[src/rtl/eth_rx_pkg.sv]
// Shared types for the receive-stream drainer: FSM encoding, output FIFO
// entry layout and the tkeep helper.
package eth_rx_pkg;

  localparam int max_dw_lp   = 64;
  localparam int max_keep_lp = max_dw_lp / 8;

  typedef enum logic [2:0] {
    ST_IDLE      = 3'd0,
    ST_READ      = 3'd1,
    ST_DRAIN     = 3'd2,
    ST_CLEAR     = 3'd3,
    ST_WAIT_NRDY = 3'd4
  } drain_state_e;

  // Sized for the widest stream; narrower builds use the low bits.
  typedef struct packed {
    logic [max_dw_lp-1:0]   data;
    logic [max_keep_lp-1:0] keep;
    logic                   last;
  } fifo_entry_t;

  // Low 'rem' bytes enabled; rem==0 means a full word of nbytes.
  function automatic logic [max_keep_lp-1:0] keep_for_bytes(input logic [2:0] rem,
                                                             input int nbytes);
    logic [max_keep_lp-1:0] m;
    m = '0;
    for (int i = 0; i < max_keep_lp; i++)
      if (i < nbytes && (rem == 3'd0 || i < int'(rem))) m[i] = 1'b1;
    return m;
  endfunction

endpackage

[src/rtl/eth_rx_skid_fifo.sv]
// Two-entry valid/ready FIFO. The head entry drives the outputs directly
// from storage, so downstream ready never reaches the upstream side
// combinationally. The writer guarantees space via its own credit count.
module eth_rx_skid_fifo #(
  parameter int width_p = 8
) (
  input  logic               clk_i,
  input  logic               reset_n_i,
  input  logic               v_i,
  input  logic [width_p-1:0] data_i,
  output logic               v_o,
  input  logic               ready_i,
  output logic [width_p-1:0] data_o,
  output logic [1:0]         count_o
);

  logic [width_p-1:0] mem_r [2];
  logic               wr_ptr_r, rd_ptr_r;
  logic [1:0]         cnt_r;
  logic               pop;

  assign v_o     = (cnt_r != 2'd0);
  assign data_o  = mem_r[rd_ptr_r];
  assign count_o = cnt_r;
  assign pop     = v_o & ready_i;

  // Storage, pointers and occupancy; push+pop together leaves count alone.
  always_ff @(posedge clk_i or negedge reset_n_i) begin
    if (!reset_n_i) begin
      for (int i = 0; i < 2; i++) mem_r[i] <= '0;
      wr_ptr_r <= 1'b0;
      rd_ptr_r <= 1'b0;
      cnt_r    <= 2'd0;
    end else begin
      if (v_i) begin
        mem_r[wr_ptr_r] <= data_i;
        wr_ptr_r        <= ~wr_ptr_r;
      end
      if (pop) rd_ptr_r <= ~rd_ptr_r;
      case ({v_i, pop})
        2'b10:   cnt_r <= cnt_r + 2'd1;
        2'b01:   cnt_r <= cnt_r - 2'd1;
        default: cnt_r <= cnt_r;
      endcase
    end
  end

endmodule

[src/rtl/eth_rx_stream_drainer.sv]
// Drains a complete frame from the receive buffer onto an AXI-stream
// master, then releases the buffer with a one-cycle clear pulse.
module eth_rx_stream_drainer
  import eth_rx_pkg::*;
#(
  parameter  int buf_size_p    = 2048,
  parameter  int data_width_p  = 64,
  localparam int addr_width_lp = $clog2(buf_size_p),
  localparam int bytes_lp      = data_width_p / 8
) (
  input  logic                     clk_i,
  input  logic                     reset_n_i,
  input  logic                     rx_ready_i,
  input  logic [15:0]              rx_packet_size_i,
  output logic                     clear_buffer_o,
  output logic                     buffer_read_v_o,
  output logic [addr_width_lp-1:0] buffer_read_addr_o,
  output logic [1:0]               buffer_read_op_size_o,
  input  logic [data_width_p-1:0]  buffer_read_data_i,
  output logic [data_width_p-1:0]  m_tdata_o,
  output logic [bytes_lp-1:0]      m_tkeep_o,
  output logic                     m_tlast_o,
  output logic                     m_tvalid_o,
  input  logic                     m_tready_i,
  output logic [15:0]              packet_count_o,
  output logic [15:0]              drop_count_o
);

  localparam int lg_bytes_lp = $clog2(bytes_lp);

  drain_state_e             state_r, state_n;
  logic [2:0]               rem_r;         // latched size mod bytes_lp
  logic [15:0]              words_r, rd_idx_r, push_idx_r;
  logic [addr_width_lp-1:0] rd_addr_r;
  logic                     streamed_r;
  logic                     inflight_r;    // read issued last cycle, data arriving now
  logic [15:0]              pkt_cnt_r, drop_cnt_r;

  logic [15:0] words_n;
  logic        size_bad, rd_issue, last_word, drain_done;
  logic [1:0]  fifo_cnt;
  fifo_entry_t push_ent, head_ent;

  assign words_n  = 16'(({1'b0, rx_packet_size_i} + 17'(bytes_lp - 1)) >> lg_bytes_lp);
  assign size_bad = (rx_packet_size_i == 16'd0) || (rx_packet_size_i > 16'(buf_size_p));

  // Credit: FIFO entries plus the read in flight never exceed the FIFO depth.
  assign rd_issue = (state_r == ST_READ) && ((fifo_cnt + {1'b0, inflight_r}) < 2'd2);

  // Done when the last queued beat leaves this cycle and nothing is in flight,
  // so the clear pulse lands the cycle right after the final handshake.
  assign drain_done = !inflight_r &&
                      ((fifo_cnt == 2'd0) || (fifo_cnt == 2'd1 && m_tvalid_o && m_tready_i));

  assign buffer_read_v_o       = rd_issue;
  assign buffer_read_addr_o    = rd_addr_r;
  assign buffer_read_op_size_o = 2'(lg_bytes_lp);
  assign clear_buffer_o        = (state_r == ST_CLEAR);
  assign packet_count_o        = pkt_cnt_r;
  assign drop_count_o          = drop_cnt_r;

  // Tag each returning word with its keep mask and last flag.
  always_comb begin
    last_word                          = (push_idx_r == words_r - 16'd1);
    push_ent                           = '0;
    push_ent.data[data_width_p-1:0]    = buffer_read_data_i;
    push_ent.keep                      = keep_for_bytes(last_word ? rem_r : 3'd0, bytes_lp);
    push_ent.last                      = last_word;
  end

  eth_rx_skid_fifo #(.width_p($bits(fifo_entry_t))) u_fifo (
    .clk_i     (clk_i),
    .reset_n_i (reset_n_i),
    .v_i       (inflight_r),
    .data_i    (push_ent),
    .v_o       (m_tvalid_o),
    .ready_i   (m_tready_i),
    .data_o    (head_ent),
    .count_o   (fifo_cnt)
  );

  assign m_tdata_o = head_ent.data[data_width_p-1:0];
  assign m_tkeep_o = head_ent.keep[bytes_lp-1:0];
  assign m_tlast_o = head_ent.last;

  // Next-state logic.
  always_comb begin
    state_n = state_r;
    case (state_r)
      ST_IDLE:      if (rx_ready_i) state_n = size_bad ? ST_CLEAR : ST_READ;
      ST_READ:      if (rd_issue && rd_idx_r == words_r - 16'd1) state_n = ST_DRAIN;
      ST_DRAIN:     if (drain_done) state_n = ST_CLEAR;
      ST_CLEAR:     state_n = ST_WAIT_NRDY;
      ST_WAIT_NRDY: if (!rx_ready_i) state_n = ST_IDLE;
      default:      state_n = ST_IDLE;
    endcase
  end

  // State, frame bookkeeping and counters.
  always_ff @(posedge clk_i or negedge reset_n_i) begin
    if (!reset_n_i) begin
      state_r    <= ST_IDLE;
      rem_r      <= 3'd0;
      words_r    <= 16'd0;
      rd_idx_r   <= 16'd0;
      push_idx_r <= 16'd0;
      rd_addr_r  <= '0;
      streamed_r <= 1'b0;
      inflight_r <= 1'b0;
      pkt_cnt_r  <= 16'd0;
      drop_cnt_r <= 16'd0;
    end else begin
      state_r    <= state_n;
      inflight_r <= rd_issue;
      if (state_r == ST_IDLE && rx_ready_i) begin
        rem_r      <= 3'(rx_packet_size_i[lg_bytes_lp-1:0]);
        words_r    <= words_n;
        rd_idx_r   <= 16'd0;
        push_idx_r <= 16'd0;
        rd_addr_r  <= '0;
        streamed_r <= !size_bad;
        if (size_bad) drop_cnt_r <= drop_cnt_r + 16'd1;
      end
      if (rd_issue) begin
        rd_idx_r  <= rd_idx_r + 16'd1;
        rd_addr_r <= rd_addr_r + addr_width_lp'(bytes_lp);
      end
      if (inflight_r) push_idx_r <= push_idx_r + 16'd1;
      if (state_r == ST_CLEAR && streamed_r) pkt_cnt_r <= pkt_cnt_r + 16'd1;
    end
  end

endmodule

[config.mk]
export PLATFORM = asap7
export DESIGN_NAME = eth_rx_stream_drainer
export DESIGN_NICKNAME = d
export VERILOG_FILES = /design/src/rtl/eth_rx_pkg.sv /design/src/rtl/eth_rx_skid_fifo.sv /design/src/rtl/eth_rx_stream_drainer.sv
export SDC_FILE = /design/constraint.sdc
export NUM_CORES = 1
export LEC_CHECK = 0
export BUFFER_PORTS_ARGS = -buffer_cell BUFx2_ASAP7_75t_R
export CAP_MARGIN = 10
export CORE_MARGIN = 1
export CORE_UTILIZATION = 53
export CORNER = TC
export DETAILED_ROUTE_END_ITERATION = 8
export PLACE_DENSITY = 0.79
export RECOVER_POWER = 25
export SETUP_SLACK_MARGIN = 2.0
export SLEW_MARGIN = 20
export SYNTH_ARGS = -nofsm -noshare
export SYNTH_HDL_FRONTEND = slang
export SYNTH_SLANG_ARGS = --single-unit
[constraint.sdc]
# times in ps, capacitances in fF
create_clock -name clk_i -period 360 [get_ports clk_i]
set_input_delay 54 -clock clk_i [delete_from_list [all_inputs] [get_ports clk_i]]
set_output_delay 54 -clock clk_i [all_outputs]
set_load 1 [all_outputs]
[asap7_excerpts/config.mk]
# Some lines of asap7/config.mk
# The design's config.mk overrides what is set with ?=.
export DONT_USE_CELLS          = *x1p*_ASAP7* *xp*_ASAP7*
export DONT_USE_CELLS          += SDF* ICG*
export MIN_ROUTING_LAYER       ?= M2
export MIN_CLK_ROUTING_LAYER   ?= M4
export MAX_ROUTING_LAYER       ?= M7
[asap7_excerpts/tech.lef]
# Some lines of asap7/lef/asap7_tech_1x_201209.lef
LAYER M1
  TYPE ROUTING ;
  DIRECTION VERTICAL ;
  PITCH 0.036 ;
  WIDTH 0.018 ;
END M1
LAYER M2
  TYPE ROUTING ;
  DIRECTION HORIZONTAL ;
  WIDTH 0.018 ;
  PITCH 0.045 0.036 ;
END M2
LAYER M3
  TYPE ROUTING ;
  DIRECTION VERTICAL ;
  PITCH 0.036 ;
  WIDTH 0.018 ;
END M3
LAYER M4
  TYPE ROUTING ;
  DIRECTION HORIZONTAL ;
  PITCH 0.048 ;
  WIDTH 0.024 ;
END M4
LAYER M5
  TYPE ROUTING ;
  DIRECTION VERTICAL ;
  PITCH 0.048 ;
  WIDTH 0.024 ;
END M5
LAYER M6
  TYPE ROUTING ;
  DIRECTION HORIZONTAL ;
  PITCH 0.064 ;
  WIDTH 0.032 ;
END M6
LAYER M7
  TYPE ROUTING ;
  DIRECTION VERTICAL ;
  PITCH 0.064 ;
  WIDTH 0.032 ;
  TYPE ROUTING ;
  DIRECTION VERTICAL ;
END M7
# Some lines of asap7/lef/asap7sc7p5t_28_R_1x_220121a.lef
SITE asap7sc7p5t
  CLASS CORE ;
  SIZE 0.054 BY 0.270 ;
END asap7sc7p5t
[asap7_excerpts/setRC.tcl]
# Some lines of asap7/setRC.tcl
# Resistance in kohm and capacitance in fF, per um of wire. Final timing uses extracted values instead.
set_layer_rc -layer M2 -resistance 4.62311E-02 -capacitance 1.84542E-01
set_layer_rc -layer M3 -resistance 3.63251E-02 -capacitance 1.53955E-01
set_layer_rc -layer M4 -resistance 2.03083E-02 -capacitance 1.89434E-01
set_layer_rc -layer M5 -resistance 1.93005E-02 -capacitance 1.71593E-01
set_layer_rc -layer M6 -resistance 1.18619E-02 -capacitance 1.76146E-01
set_layer_rc -layer M7 -resistance 1.25311E-02 -capacitance 1.47030E-01
set_wire_rc -signal -resistance 3.23151E-02 -capacitance 1.73323E-01
set_wire_rc -clock -resistance 5.13971E-02 -capacitance 1.44549E-01
[asap7_excerpts/cells.lib]
/* Excerpt of the cell library that the flow read, with its values unchanged. It holds, for a
   selection of cell families, the type with the most total area after synthesis of run 1. Some
   cells of the worst setup path after layout of run 1 are included. Some of that path's arcs have
   their delay table, in full. Units and nominal conditions, the same in each file, are given once.
   Everything else is left out. */
/* asap7/lib/NLDM/asap7sc7p5t_AO_RVT_TT_nldm_211120.lib.gz */
library (asap7sc7p5t_AO_RVT_TT_nldm_211120) {
  delay_model : table_lookup;
  capacitive_load_unit (1,ff);
  leakage_power_unit : "1pW";
  time_unit : "1ps";
  voltage_unit : "1V";
  input_threshold_pct_fall : 50;
  input_threshold_pct_rise : 50;
  nom_temperature : 25;
  nom_voltage : 0.7;
  output_threshold_pct_fall : 50;
  output_threshold_pct_rise : 50;
  slew_lower_threshold_pct_fall : 10;
  slew_lower_threshold_pct_rise : 10;
  slew_upper_threshold_pct_fall : 90;
  slew_upper_threshold_pct_rise : 90;
  operating_conditions (PVT_0P7V_25C) {
    process : 1;
    temperature : 25;
    voltage : 0.7;
  }
  cell (AO21x1_ASAP7_75t_R) {
    area : 0.08748;
    leakage_power () {
      value : 121.333;
    }
    pin (Y) {
      direction : output;
      function : "(A1 * A2) + (B)";
    }
    pin (A1) {
      direction : input;
      capacitance : 0.556025;
    }
    pin (A2) {
      direction : input;
      capacitance : 0.57002;
    }
    pin (B) {
      direction : input;
      capacitance : 0.570737;
    }
  }
}
/* asap7/lib/NLDM/asap7sc7p5t_INVBUF_RVT_TT_nldm_220122.lib.gz */
library (asap7sc7p5t_INVBUF_RVT_TT_nldm_211120) {
  lu_table_template (delay_template_7x7_x1) {
    variable_1 : input_net_transition;
    variable_2 : total_output_net_capacitance;
  }
  cell (BUFx16f_ASAP7_75t_R) {
    area : 0.32076;
    pin (Y) {
      direction : output;
      function : "A";
      timing () {
        related_pin : "A";
        timing_sense : positive_unate;
        timing_type : combinational;
        cell_fall (delay_template_7x7_x1) {
          index_1 ("5, 10, 20, 40, 80, 160, 320");
          index_2 ("11.52, 23.04, 46.08, 92.16, 184.32, 368.64, 737.28");
          values ( \
            "20.6276, 24.0828, 29.9599, 40.67, 61.3489, 102.38, 184.298", \
            "22.354, 25.8161, 31.7075, 42.4223, 63.1101, 104.145, 186.062", \
            "26.0495, 29.5001, 35.3954, 46.1471, 66.8355, 107.874, 189.792", \
            "32.7554, 36.2602, 42.1733, 52.8696, 73.5315, 114.555, 196.473", \
            "42.3284, 46.0828, 52.1965, 63.0542, 83.7828, 124.678, 206.587", \
            "55.6267, 59.6748, 66.2838, 77.3312, 98.302, 139.214, 220.855", \
            "73.5628, 78.2153, 85.3771, 97.0165, 117.966, 159.025, 240.706" \
          );
        }
      }
    }
    pin (A) {
      direction : input;
      capacitance : 2.34187;
    }
  }
}
/* asap7/lib/NLDM/asap7sc7p5t_OA_RVT_TT_nldm_211120.lib.gz */
library (asap7sc7p5t_OA_RVT_TT_nldm_211120) {
  cell (OA21x2_ASAP7_75t_R) {
    area : 0.10206;
    leakage_power () {
      value : 177.822;
    }
    pin (Y) {
      direction : output;
      function : "(A1 * B) + (A2 * B)";
    }
    pin (A1) {
      direction : input;
      capacitance : 0.554684;
    }
    pin (A2) {
      direction : input;
      capacitance : 0.584891;
    }
    pin (B) {
      direction : input;
      capacitance : 0.572654;
    }
  }
}
/* asap7/lib/NLDM/asap7sc7p5t_SEQ_RVT_TT_nldm_220123.lib */
library (asap7sc7p5t_SEQ_RVT_TT_nldm_220123) {
  lu_table_template (delay_template_7x7) {
    variable_1 : input_net_transition;
    variable_2 : total_output_net_capacitance;
  }
  cell (DFFASRHQNx1_ASAP7_75t_R) {
    area : 0.37908;
    leakage_power () {
      value : 288.555;
    }
    pin (QN) {
      direction : output;
      function : "IQN";
      timing () {
        related_pin : "CLK";
        timing_sense : non_unate;
        timing_type : rising_edge;
        cell_fall (delay_template_7x7) {
          index_1 ("5, 10, 20, 40, 80, 160, 320");
          index_2 ("0.72, 1.44, 2.88, 5.76, 11.52, 23.04, 46.08");
          values ( \
            "52.3163, 58.133, 67.2161, 80.6453, 102.26, 141.037, 216.121", \
            "54.0278, 59.8579, 68.9454, 82.3745, 103.994, 142.767, 217.848", \
            "57.3852, 63.2169, 72.3062, 85.7377, 107.359, 146.133, 221.215", \
            "63.0432, 68.8819, 77.9739, 91.4094, 113.046, 151.79, 226.828", \
            "71.2421, 77.1001, 86.1947, 99.6339, 121.274, 160.028, 235.072", \
            "82.509, 88.3227, 97.4044, 110.844, 132.466, 171.227, 246.26", \
            "97.6352, 103.419, 112.47, 125.896, 147.549, 186.348, 261.403" \
          );
        }
      }
    }
    pin (CLK) {
      direction : input;
      capacitance : 0.462899;
    }
    pin (D) {
      direction : input;
      capacitance : 0.561679;
    }
    pin (RESETN) {
      direction : input;
      capacitance : 0.73979;
    }
    pin (SETN) {
      direction : input;
      capacitance : 1.07945;
    }
    ff (IQN,IQNN) {
      clear : "!SETN";
      clocked_on : "CLK";
      next_state : "!D";
      preset : "!RESETN";
    }
  }
}
/* asap7/lib/NLDM/asap7sc7p5t_SIMPLE_RVT_TT_nldm_211120.lib.gz */
library (asap7sc7p5t_SIMPLE_RVT_TT_nldm_211120) {
  cell (NAND2x1_ASAP7_75t_R) {
    area : 0.08748;
    leakage_power () {
      value : 91.2355;
    }
    pin (Y) {
      direction : output;
      function : "(!A) + (!B)";
    }
    pin (A) {
      direction : input;
      capacitance : 0.990183;
    }
    pin (B) {
      direction : input;
      capacitance : 0.990331;
    }
  }
  cell (XNOR2x2_ASAP7_75t_R) {
    area : 0.16038;
    leakage_power () {
      value : 236.537;
    }
    pin (Y) {
      direction : output;
      function : "(A * B) + (!A * !B)";
    }
    pin (A) {
      direction : input;
      capacitance : 0.972655;
    }
    pin (B) {
      direction : input;
      capacitance : 0.940348;
    }
  }
}
Use of the excerpt's cells after synthesis of run 1:

Cells by type
* DFFASRHQNx1: number 244, area 92.496 µm²
* AO21x1: number 166, area 14.522 µm²
* OA21x2: number 104, area 10.614 µm²
* XNOR2x2: number 58, area 9.302 µm²
* NAND2x1: number 102, area 8.923 µm²
* other types (28): number 680, area 57.285 µm²
* total: number 1354, area 193.141 µm²

Worst setup path after layout of run 1, arc by arc:

With extracted wires. A load is pins plus wire; the timer also models wire resistance, so a delay can differ from the table's value at that load.

* path type: register -> output
* launch clock arrival: 99.5 ps

Arc by arc
* DFFASRHQNx1: timing arc CLK to QN, transitions rise to fall, wire delay to the input 0.0 ps, slew at the input 15.5 ps, load 2.54 fF, cell delay 68.6 ps, output arrival 168.1 ps
* BUFx3: timing arc A to Y, transitions fall to fall, wire delay to the input 0.1 ps, slew at the input 36.1 ps, load 5.47 fF, cell delay 31.7 ps, output arrival 199.9 ps
* BUFx16f: timing arc A to Y, transitions fall to fall, wire delay to the input 2.1 ps, slew at the input 20.1 ps, load 31.23 fF, cell delay 27.2 ps, output arrival 229.2 ps
* NAND2x1: timing arc A to Y, transitions fall to rise, wire delay to the input 11.0 ps, slew at the input 41.6 ps, load 0.71 fF, cell delay 21.6 ps, output arrival 261.8 ps
* OA21x2: timing arc B to Y, transitions rise to rise, wire delay to the input 0.1 ps, slew at the input 20.9 ps, load 1.18 fF, cell delay 24.7 ps, output arrival 286.6 ps
* BUFx2: timing arc A to Y, transitions rise to rise, wire delay to the input 0.2 ps, slew at the input 11.4 ps, load 1.18 fF, cell delay 18.8 ps, output arrival 305.5 ps

* arrival time: 305.6 ps
* data required time: 306.0 ps
* path slack: 0.4 ps

==> results.toml, run 1 <==
[die]
rows = 70
ios = 205
dieWidth_um = 21.09
core_um2 = 360.3
die_area_um2 = 444.7
dieHeight_um = 21.09
floorplan.initialDensity_pct = 53.61

[worst_setup_path]
reg2reg_setup_slack_ps = 6
ff2ff_path_depth = 8
timing.critical_path.cells = "BUFx3 > BUFx16f > NAND2x1 > OA21x2 > BUFx2"
crit_path_start_kind = "register"
critical_path_peak_fanout = 19
timing.critical_path.slowest_cell_delay_ps = 69
critical_path_class = "register to output port"
cp.arrival_ps = 306
critPathRequiredTime_ps = 306
crit-reg2reg-capture = "state_r[0]"
timing.critical_path.slowest_stage_cell = "DFFASRHQNx1_ASAP7_75t_R"
endpoint_kind = "output port"
r2r_start = "words_r[1]"

[timing]
max_slew.worst_pin.slew_ps = 307.0
tightest_slew_margin_relative_to_the_limit_pct = 4.071
post-route-period-util_pct = 99.90
grt_setup_unrepaired = "yes"
clock_skew_ps = 7.600
hold_viol_final = 0
layout_min_cycle_time_ps = 359.6
final_max_slew_viols = 0
setup_viol_count_final = 0
max_freq_mhz = 2781

[place]
placer_s_final_routability_congestion_estimate = 0.5466
port_buffers = 199
place_area_um2 = 224.0
dp.final_hpwl_um = 2621

[global_routing]
global_route.overflow_total = 0
vias_in_the_first_global_route = 13520
grt_first_pass_wirelength_um = 6527
grt_start_max_net_pins = 76
grt_usage_pct = 10.97

[worst_hold_path]
min_delay_path_depth = 4
worst_hold_path_type = "primary input to register"
timing.hold.worst_endpoint = "u_fifo.mem_r[15]"
hold_start = "buffer_read_data_i[6]"

[cts]
path_clk_slew_ps = 16
ctsLongestPathBuffers = 3
cts_sinks = 244
cts_tree = "done"
cts_htree_levels = 1
cts-root-buf = "BUFx4_ASAP7_75t_R"
clk_latency_ps = 101
cts-buffers-inserted = 29

[finish]
diodes = 0
area_growth_syn_to_layout_pct = 29.01
layout.cells.most_common = "BUFx2_ASAP7_75t_R"
final_util_pct = 69.16
most-common-layout-cells = "349 x BUFx2_ASAP7_75t_R, 246 x TIEHIx1_ASAP7_75t_R, 244 x DFFASRHQNx1_ASAP7_75t_R"
post-route-cell-area_um2 = 249.2
post_route_cells_drive_above_1_share_pct = 41.83
nNetsFinal = 2083

[routing]
number_of_drc_markers_in_iteration_0 = 241
via_count = 14750
drt-wirelength-per-cell_um = 1.950
number_of_iterations_in_the_first_detailed_routing_pass = 4
antenna_violating_nets_post_route = 0
drc_errors = 0
detail_route.wirelength_um = 4211
via_per_inst = 6.831

[yosys]
synth.avg_cell_area_um2 = 0.1426
synth.yosys.warnings = 1
synthesis.area_um2 = 193.1
register_bit_total_from_synthesis = 244
ys_types = 33
asr_flop_ratio_synth_pct = 100.0
ys.flop_type = "DFFASRHQNx1_ASAP7_75t_R"
ys_seq_area_share_pct = 47.89
syn_inst = 1354

[status]
outcome = "completed"

[power]
vdd_ir_drop_max_v = 0.005260
powerDensity_nw_per_um2 = 17440
leakagePower_nw = 187.7

[flow_run]
cap_violations = 0
metrics by stage:
step	std cells	setup slack, ps	TNS [ps]	total power [mW]	hold WS (ps)
after floorplan	1601	-29.55	-77.63	2.950	32.84
after global placement	1929	-40.32	-268.5	3.385	55.74
after detailed placement	1929	-43.06	-346.4	3.415	56.17
after CTS	2137	-3.859	-3.859	4.212	1.968
after global routing	2160	-12.06	-288.1	4.497	1.223
final	2160	0.3672	0	4.345	8.157
worst max path at each step:
stage | startpoint | end | slack, ps | depth (start not counted)
floorplan | state_r[1] | packet_count_o[15] | -30 | 7
global placement | rx_packet_size_i[0] | drop_count_o[14] | -40 | 8
detailed placement | rx_packet_size_i[0] | drop_count_o[14] | -43 | 8
CTS | inflight_r | buffer_read_v_o | -4 | 6
global route | u_fifo.rd_ptr_r | m_tdata_o[43] | -12 | 5
finish | u_fifo.rd_ptr_r | m_tdata_o[43] | 0.4 | 5
repair_timing:
action	CTS	global route
cloned	4	7
pin swaps	13	20
setup buffers	7	14
hold buffers	145	2
setup endpoints to repair	77	84
hold endpoints to repair	201	2
registers in the layout, indices dropped and copies added (netlist names):
register / cells
push_idx_r: 16
buffer_read_addr_o: 8
packet_count_o: 16
streamed_r: 1
inflight_r: 1
u_fifo.count_o: 2
rem_r: 3
u_fifo.rd_ptr_r: 1
u_fifo.wr_ptr_r: 1
drop_count_o: 16
u_fifo.mem_r: 146
rd_idx_r: 16
state_r: 3
words_r: 14
report_power, final:
part	switching (mW)	internal (mW)
combinational	1.04	1.21
sequential	0.238	1.16
clock	0.281	0.414
critical path: cells and delay by family, from the launching register on:
kind,cells,cell delay (ps)
AO/OA/AOI/OAI,1,25
AND/OR/NAND/NOR,1,22
buffers and inverters,3,78
flip-flops,1,69
area by class of cell:
type,instances,area [um^2]
clock inverters,1,0.07290
well taps,140,4.082
fillers,1751,111.1
flip-flops and latches,244,92.50
inverters,156,6.926
clock buffers,51,7.946
tie cells,249,10.89
repair buffers,452,37.43
multi-input cells,867,89.33
cells in the mapped netlist, drive strengths merged (14+ instances only):
cell / count / area (um^2)
AND4: 15 / 1.531
AOI22: 14 / 2.041
NOR2: 91 / 7.961
NAND2: 102 / 8.923
OR2: 18 / 1.575
INV: 156 / 6.823
XOR2: 14 / 2.245
DFFASRHQN: 244 / 92.50
AND3: 35 / 3.062
OR3: 41 / 3.587
XNOR2: 60 / 9.652
AND2: 97 / 8.486
AO21: 166 / 14.52
BUF: 85 / 6.328
OAI21: 33 / 3.849
OA21: 104 / 10.61
OR4: 14 / 1.429
cell families after synthesis:
family / Yosys count / share of synthesized area, %
AND/OR/NAND/NOR: 437 / 20.51
other: 2 / 0.04529
AO/OA/AOI/OAI: 356 / 18.59
XOR/XNOR: 74 / 6.160
buffers and inverters: 241 / 6.809
flip-flops: 244 / 47.89
metal layers:
layer	track usage, %	routed length [um]	share of wire, %	up-vias
M5	2.137	130	3.1	0
M7	0	0	0	-
M6	0	0	0	0
M3	22.57	2113	50	1039
M4	2.719	553	13	145
M1	-	-	-	5477
M2	26.38	1413	34	8093
No activity file was read; power rests on OpenSTA's default activity.
==> run 2, diff against run 1 <==
Settings changed: CORE_UTILIZATION 53 to 54, CTS_BUF_LIST set to BUFx8_ASAP7_75t_R, MAX_ROUTING_LAYER set to M5, PLACE_DENSITY 0.79 to 0.8.
==> run 2 against run 1 <==
Against the previous run: the run now ends with max-slew violations, negative setup slack unresolved; non-clock buffer count is 79 lower; critical endpoint is now m_tdata_o[39]; sequential share of layout area grew 1.4 points; combinational power down 7%; clock power is 2% lower; hold slack got worse by 1.2 ps; routed wire length fell by 9.2%; die area shrank 1.7%; total power down 4.2%; design area shrank 3.5%; setup slack worse by 2.6 ps; largest cell class unchanged; fmax fell by 0.71%; register-to-register slack is essentially flat.
==> results.toml, run 2 (synthesized netlist as in run 1, its figures left out) <==
[status]
outcome = "complete, but fails checks"
violated_checks = "max-slew violations, negative setup slack"

[die]
dieHeight_um = 20.91
dieWidth_um = 20.91
die_area_um2 = 437.3
rows = 69
core_um2 = 351.1
ios = 205
floorplan.initialDensity_pct = 55.01

[global_routing]
grt_use_m3_pct = 21.52
vias_in_the_first_global_route = 12950
grt_use_m2_pct = 24.66
gr-usage-m4_pct = 2.181
grt_first_pass_wirelength_um = 6144
grt_usage_pct = 13.50
global_route.peak_usage_layer = "M2"
global_route.overflow_total = 0
grt_start_max_net_pins = 94

[place]
dp.final_hpwl_um = 2687
placement.setup.worst_slack_ps = -31.94
place_area_um2 = 224.9
placer_s_final_routability_congestion_estimate = 0.6222
port_buffers = 199

[worst_setup_path]
critical_path_class = "register to output port"
critPathRequiredTime_ps = 306
cp.arrival_ps = 308
crit-reg2reg-capture = "u_fifo.mem_r[78]"
crit_path_start = "u_fifo.rd_ptr_r"
crit_path_start_kind = "register"
r2r_start = "words_r[1]"
reg2reg_setup_slack_ps = 7
endpoint_kind = "output port"
critical_path_peak_fanout = 54
ff2ff_path_depth = 8

[finish]
diodes = 0
largest_register_ffs = 146
registers.top_by_ff_count = "u_fifo.mem_r"
layout.cells.most_common = "BUFx2_ASAP7_75t_R"
post-route-cell-area_um2 = 240.4
nNetsFinal = 2006
post_route_cells_drive_above_1_share_pct = 37.85
most-common-layout-cells = "270 x BUFx2_ASAP7_75t_R, 246 x TIEHIx1_ASAP7_75t_R, 244 x DFFASRHQNx1_ASAP7_75t_R"
area_growth_syn_to_layout_pct = 24.46

[timing]
tightest_slew_margin_relative_to_the_limit_pct = -33.55
post-route-period-util_pct = 100.6
setup_viol_count_final = 9
final_max_slew_viols = 94
tns_ps = -11.33
hold_viol_final = 0
max_slew.worst_pin.slew_ps = 427.4
layout_min_cycle_time_ps = 362.2
max_freq_mhz = 2761
grt_setup_unrepaired = "yes"
worst_path_setup_slack_after_routing_ps = -2.203
clock_skew_ps = 5.686

[routing]
drt-wirelength-per-cell_um = 1.839
detail_route.wirelength_um = 3825
number_of_drc_markers_in_iteration_0 = 281
antenna_violating_nets_post_route = 0
number_of_iterations_in_the_first_detailed_routing_pass = 4
detailroute.wirelength.m4_um = 385
wire_length_on_m2_um = 1382
via_count = 13920
via_per_inst = 6.694
routed-wl-m3_um = 1929
drc_errors = 0

[worst_hold_path]
timing.hold.worst_endpoint = "u_fifo.mem_r[125]"
min_delay_path_depth = 3
worst_hold_path_type = "primary input to register"
hold_start = "buffer_read_data_i[43]"

[power]
leakagePower_nw = 179.2
powerDensity_nw_per_um2 = 17320
vdd_ir_drop_max_v = 0.004550
total_power_mw = 4.162

[cts]
path_clk_slew_ps = 15
cts_sinks = 244
ctsLongestPathBuffers = 3
cts-buffers-inserted = 30
cts_htree_levels = 1
clk_latency_ps = 85
cts-root-buf = "BUFx8_ASAP7_75t_R"
cts_tree = "done"

[flow_run]
cap_violations = 0
[run 2: repair_timing]
| action | CTS | global route |
|---|---|---|
| setup buffers | 4 | 15 |
| resized for setup | 10 | 18 |
| pin swaps | 3 | 16 |
| hold buffers | 67 | 2 |
| endpoints found under the setup margin | 12 | 78 |
| endpoints found under the hold margin | 151 | 8 |
| cloned | 0 | 2 |
[run 2: layout make-up]
class,instances,area (um^2)
tap,138,4.024
timing repair buffer,373,30.18
clock inverter,10,0.4957
multi-input combinational,868,87.98
inverter,156,6.969
tie,249,10.89
clock buffer,42,7.348
sequential,244,92.50
fill,1754,110.7
[run 2: worst max path at each step]
stage	cells past startpoint	end	slack, ps
2_1_floorplan	7	packet_count_o[15]	-30
3_3_place_gp	8	drop_count_o[14]	-31
3_5_place_dp	8	drop_count_o[10]	-32
4_1_cts	7	drop_count_o[10]	3
5_1_grt	4	m_tdata_o[0]	-5
6_report	4	m_tdata_o[39]	-2
[run 2: power by group]
group | total (mW) | switching [mW] | internal, mW | leakage (nW)
clock network | 0.679 | 0.282 | 0.397 | 10.4
logic | 2.10 | 0.978 | 1.12 | 128
registers | 1.38 | 0.225 | 1.16 | 40.5
total | 4.16 | 1.48 | 2.68 | 179
[run 2: critical path: stages (launching register included)]
cell and delay [ps]:
DFFASRHQNx1_ASAP7_75t_R 76, BUFx10_ASAP7_75t_R 42, NAND2x1_ASAP7_75t_R 32, OA21x2_ASAP7_75t_R 26
BUFx2_ASAP7_75t_R 19
[run 2: through the flow]
step | util [%] | cells | hold WS [ps]
2_1_floorplan | - | 1601 | 32.84
3_3_place_gp | 64.06 | 1938 | 55.83
3_5_place_dp | 64.06 | 1938 | 56.02
4_1_cts | 67.87 | 2061 | 0.3305
5_1_grt | 68.46 | 2080 | 2.501
6_report | 68.46 | 2080 | 6.945
[run 2: layer usage]
| layer | part of all wire [%] | vias to the layer above |
|---|---|---|
| M1 | - | 5326 |
| M7 | 0 | - |
| M6 | 0 | 0 |
| M4 | 10 | 144 |
| M3 | 50 | 819 |
| M2 | 36 | 7634 |
| M5 | 3.3 | 0 |
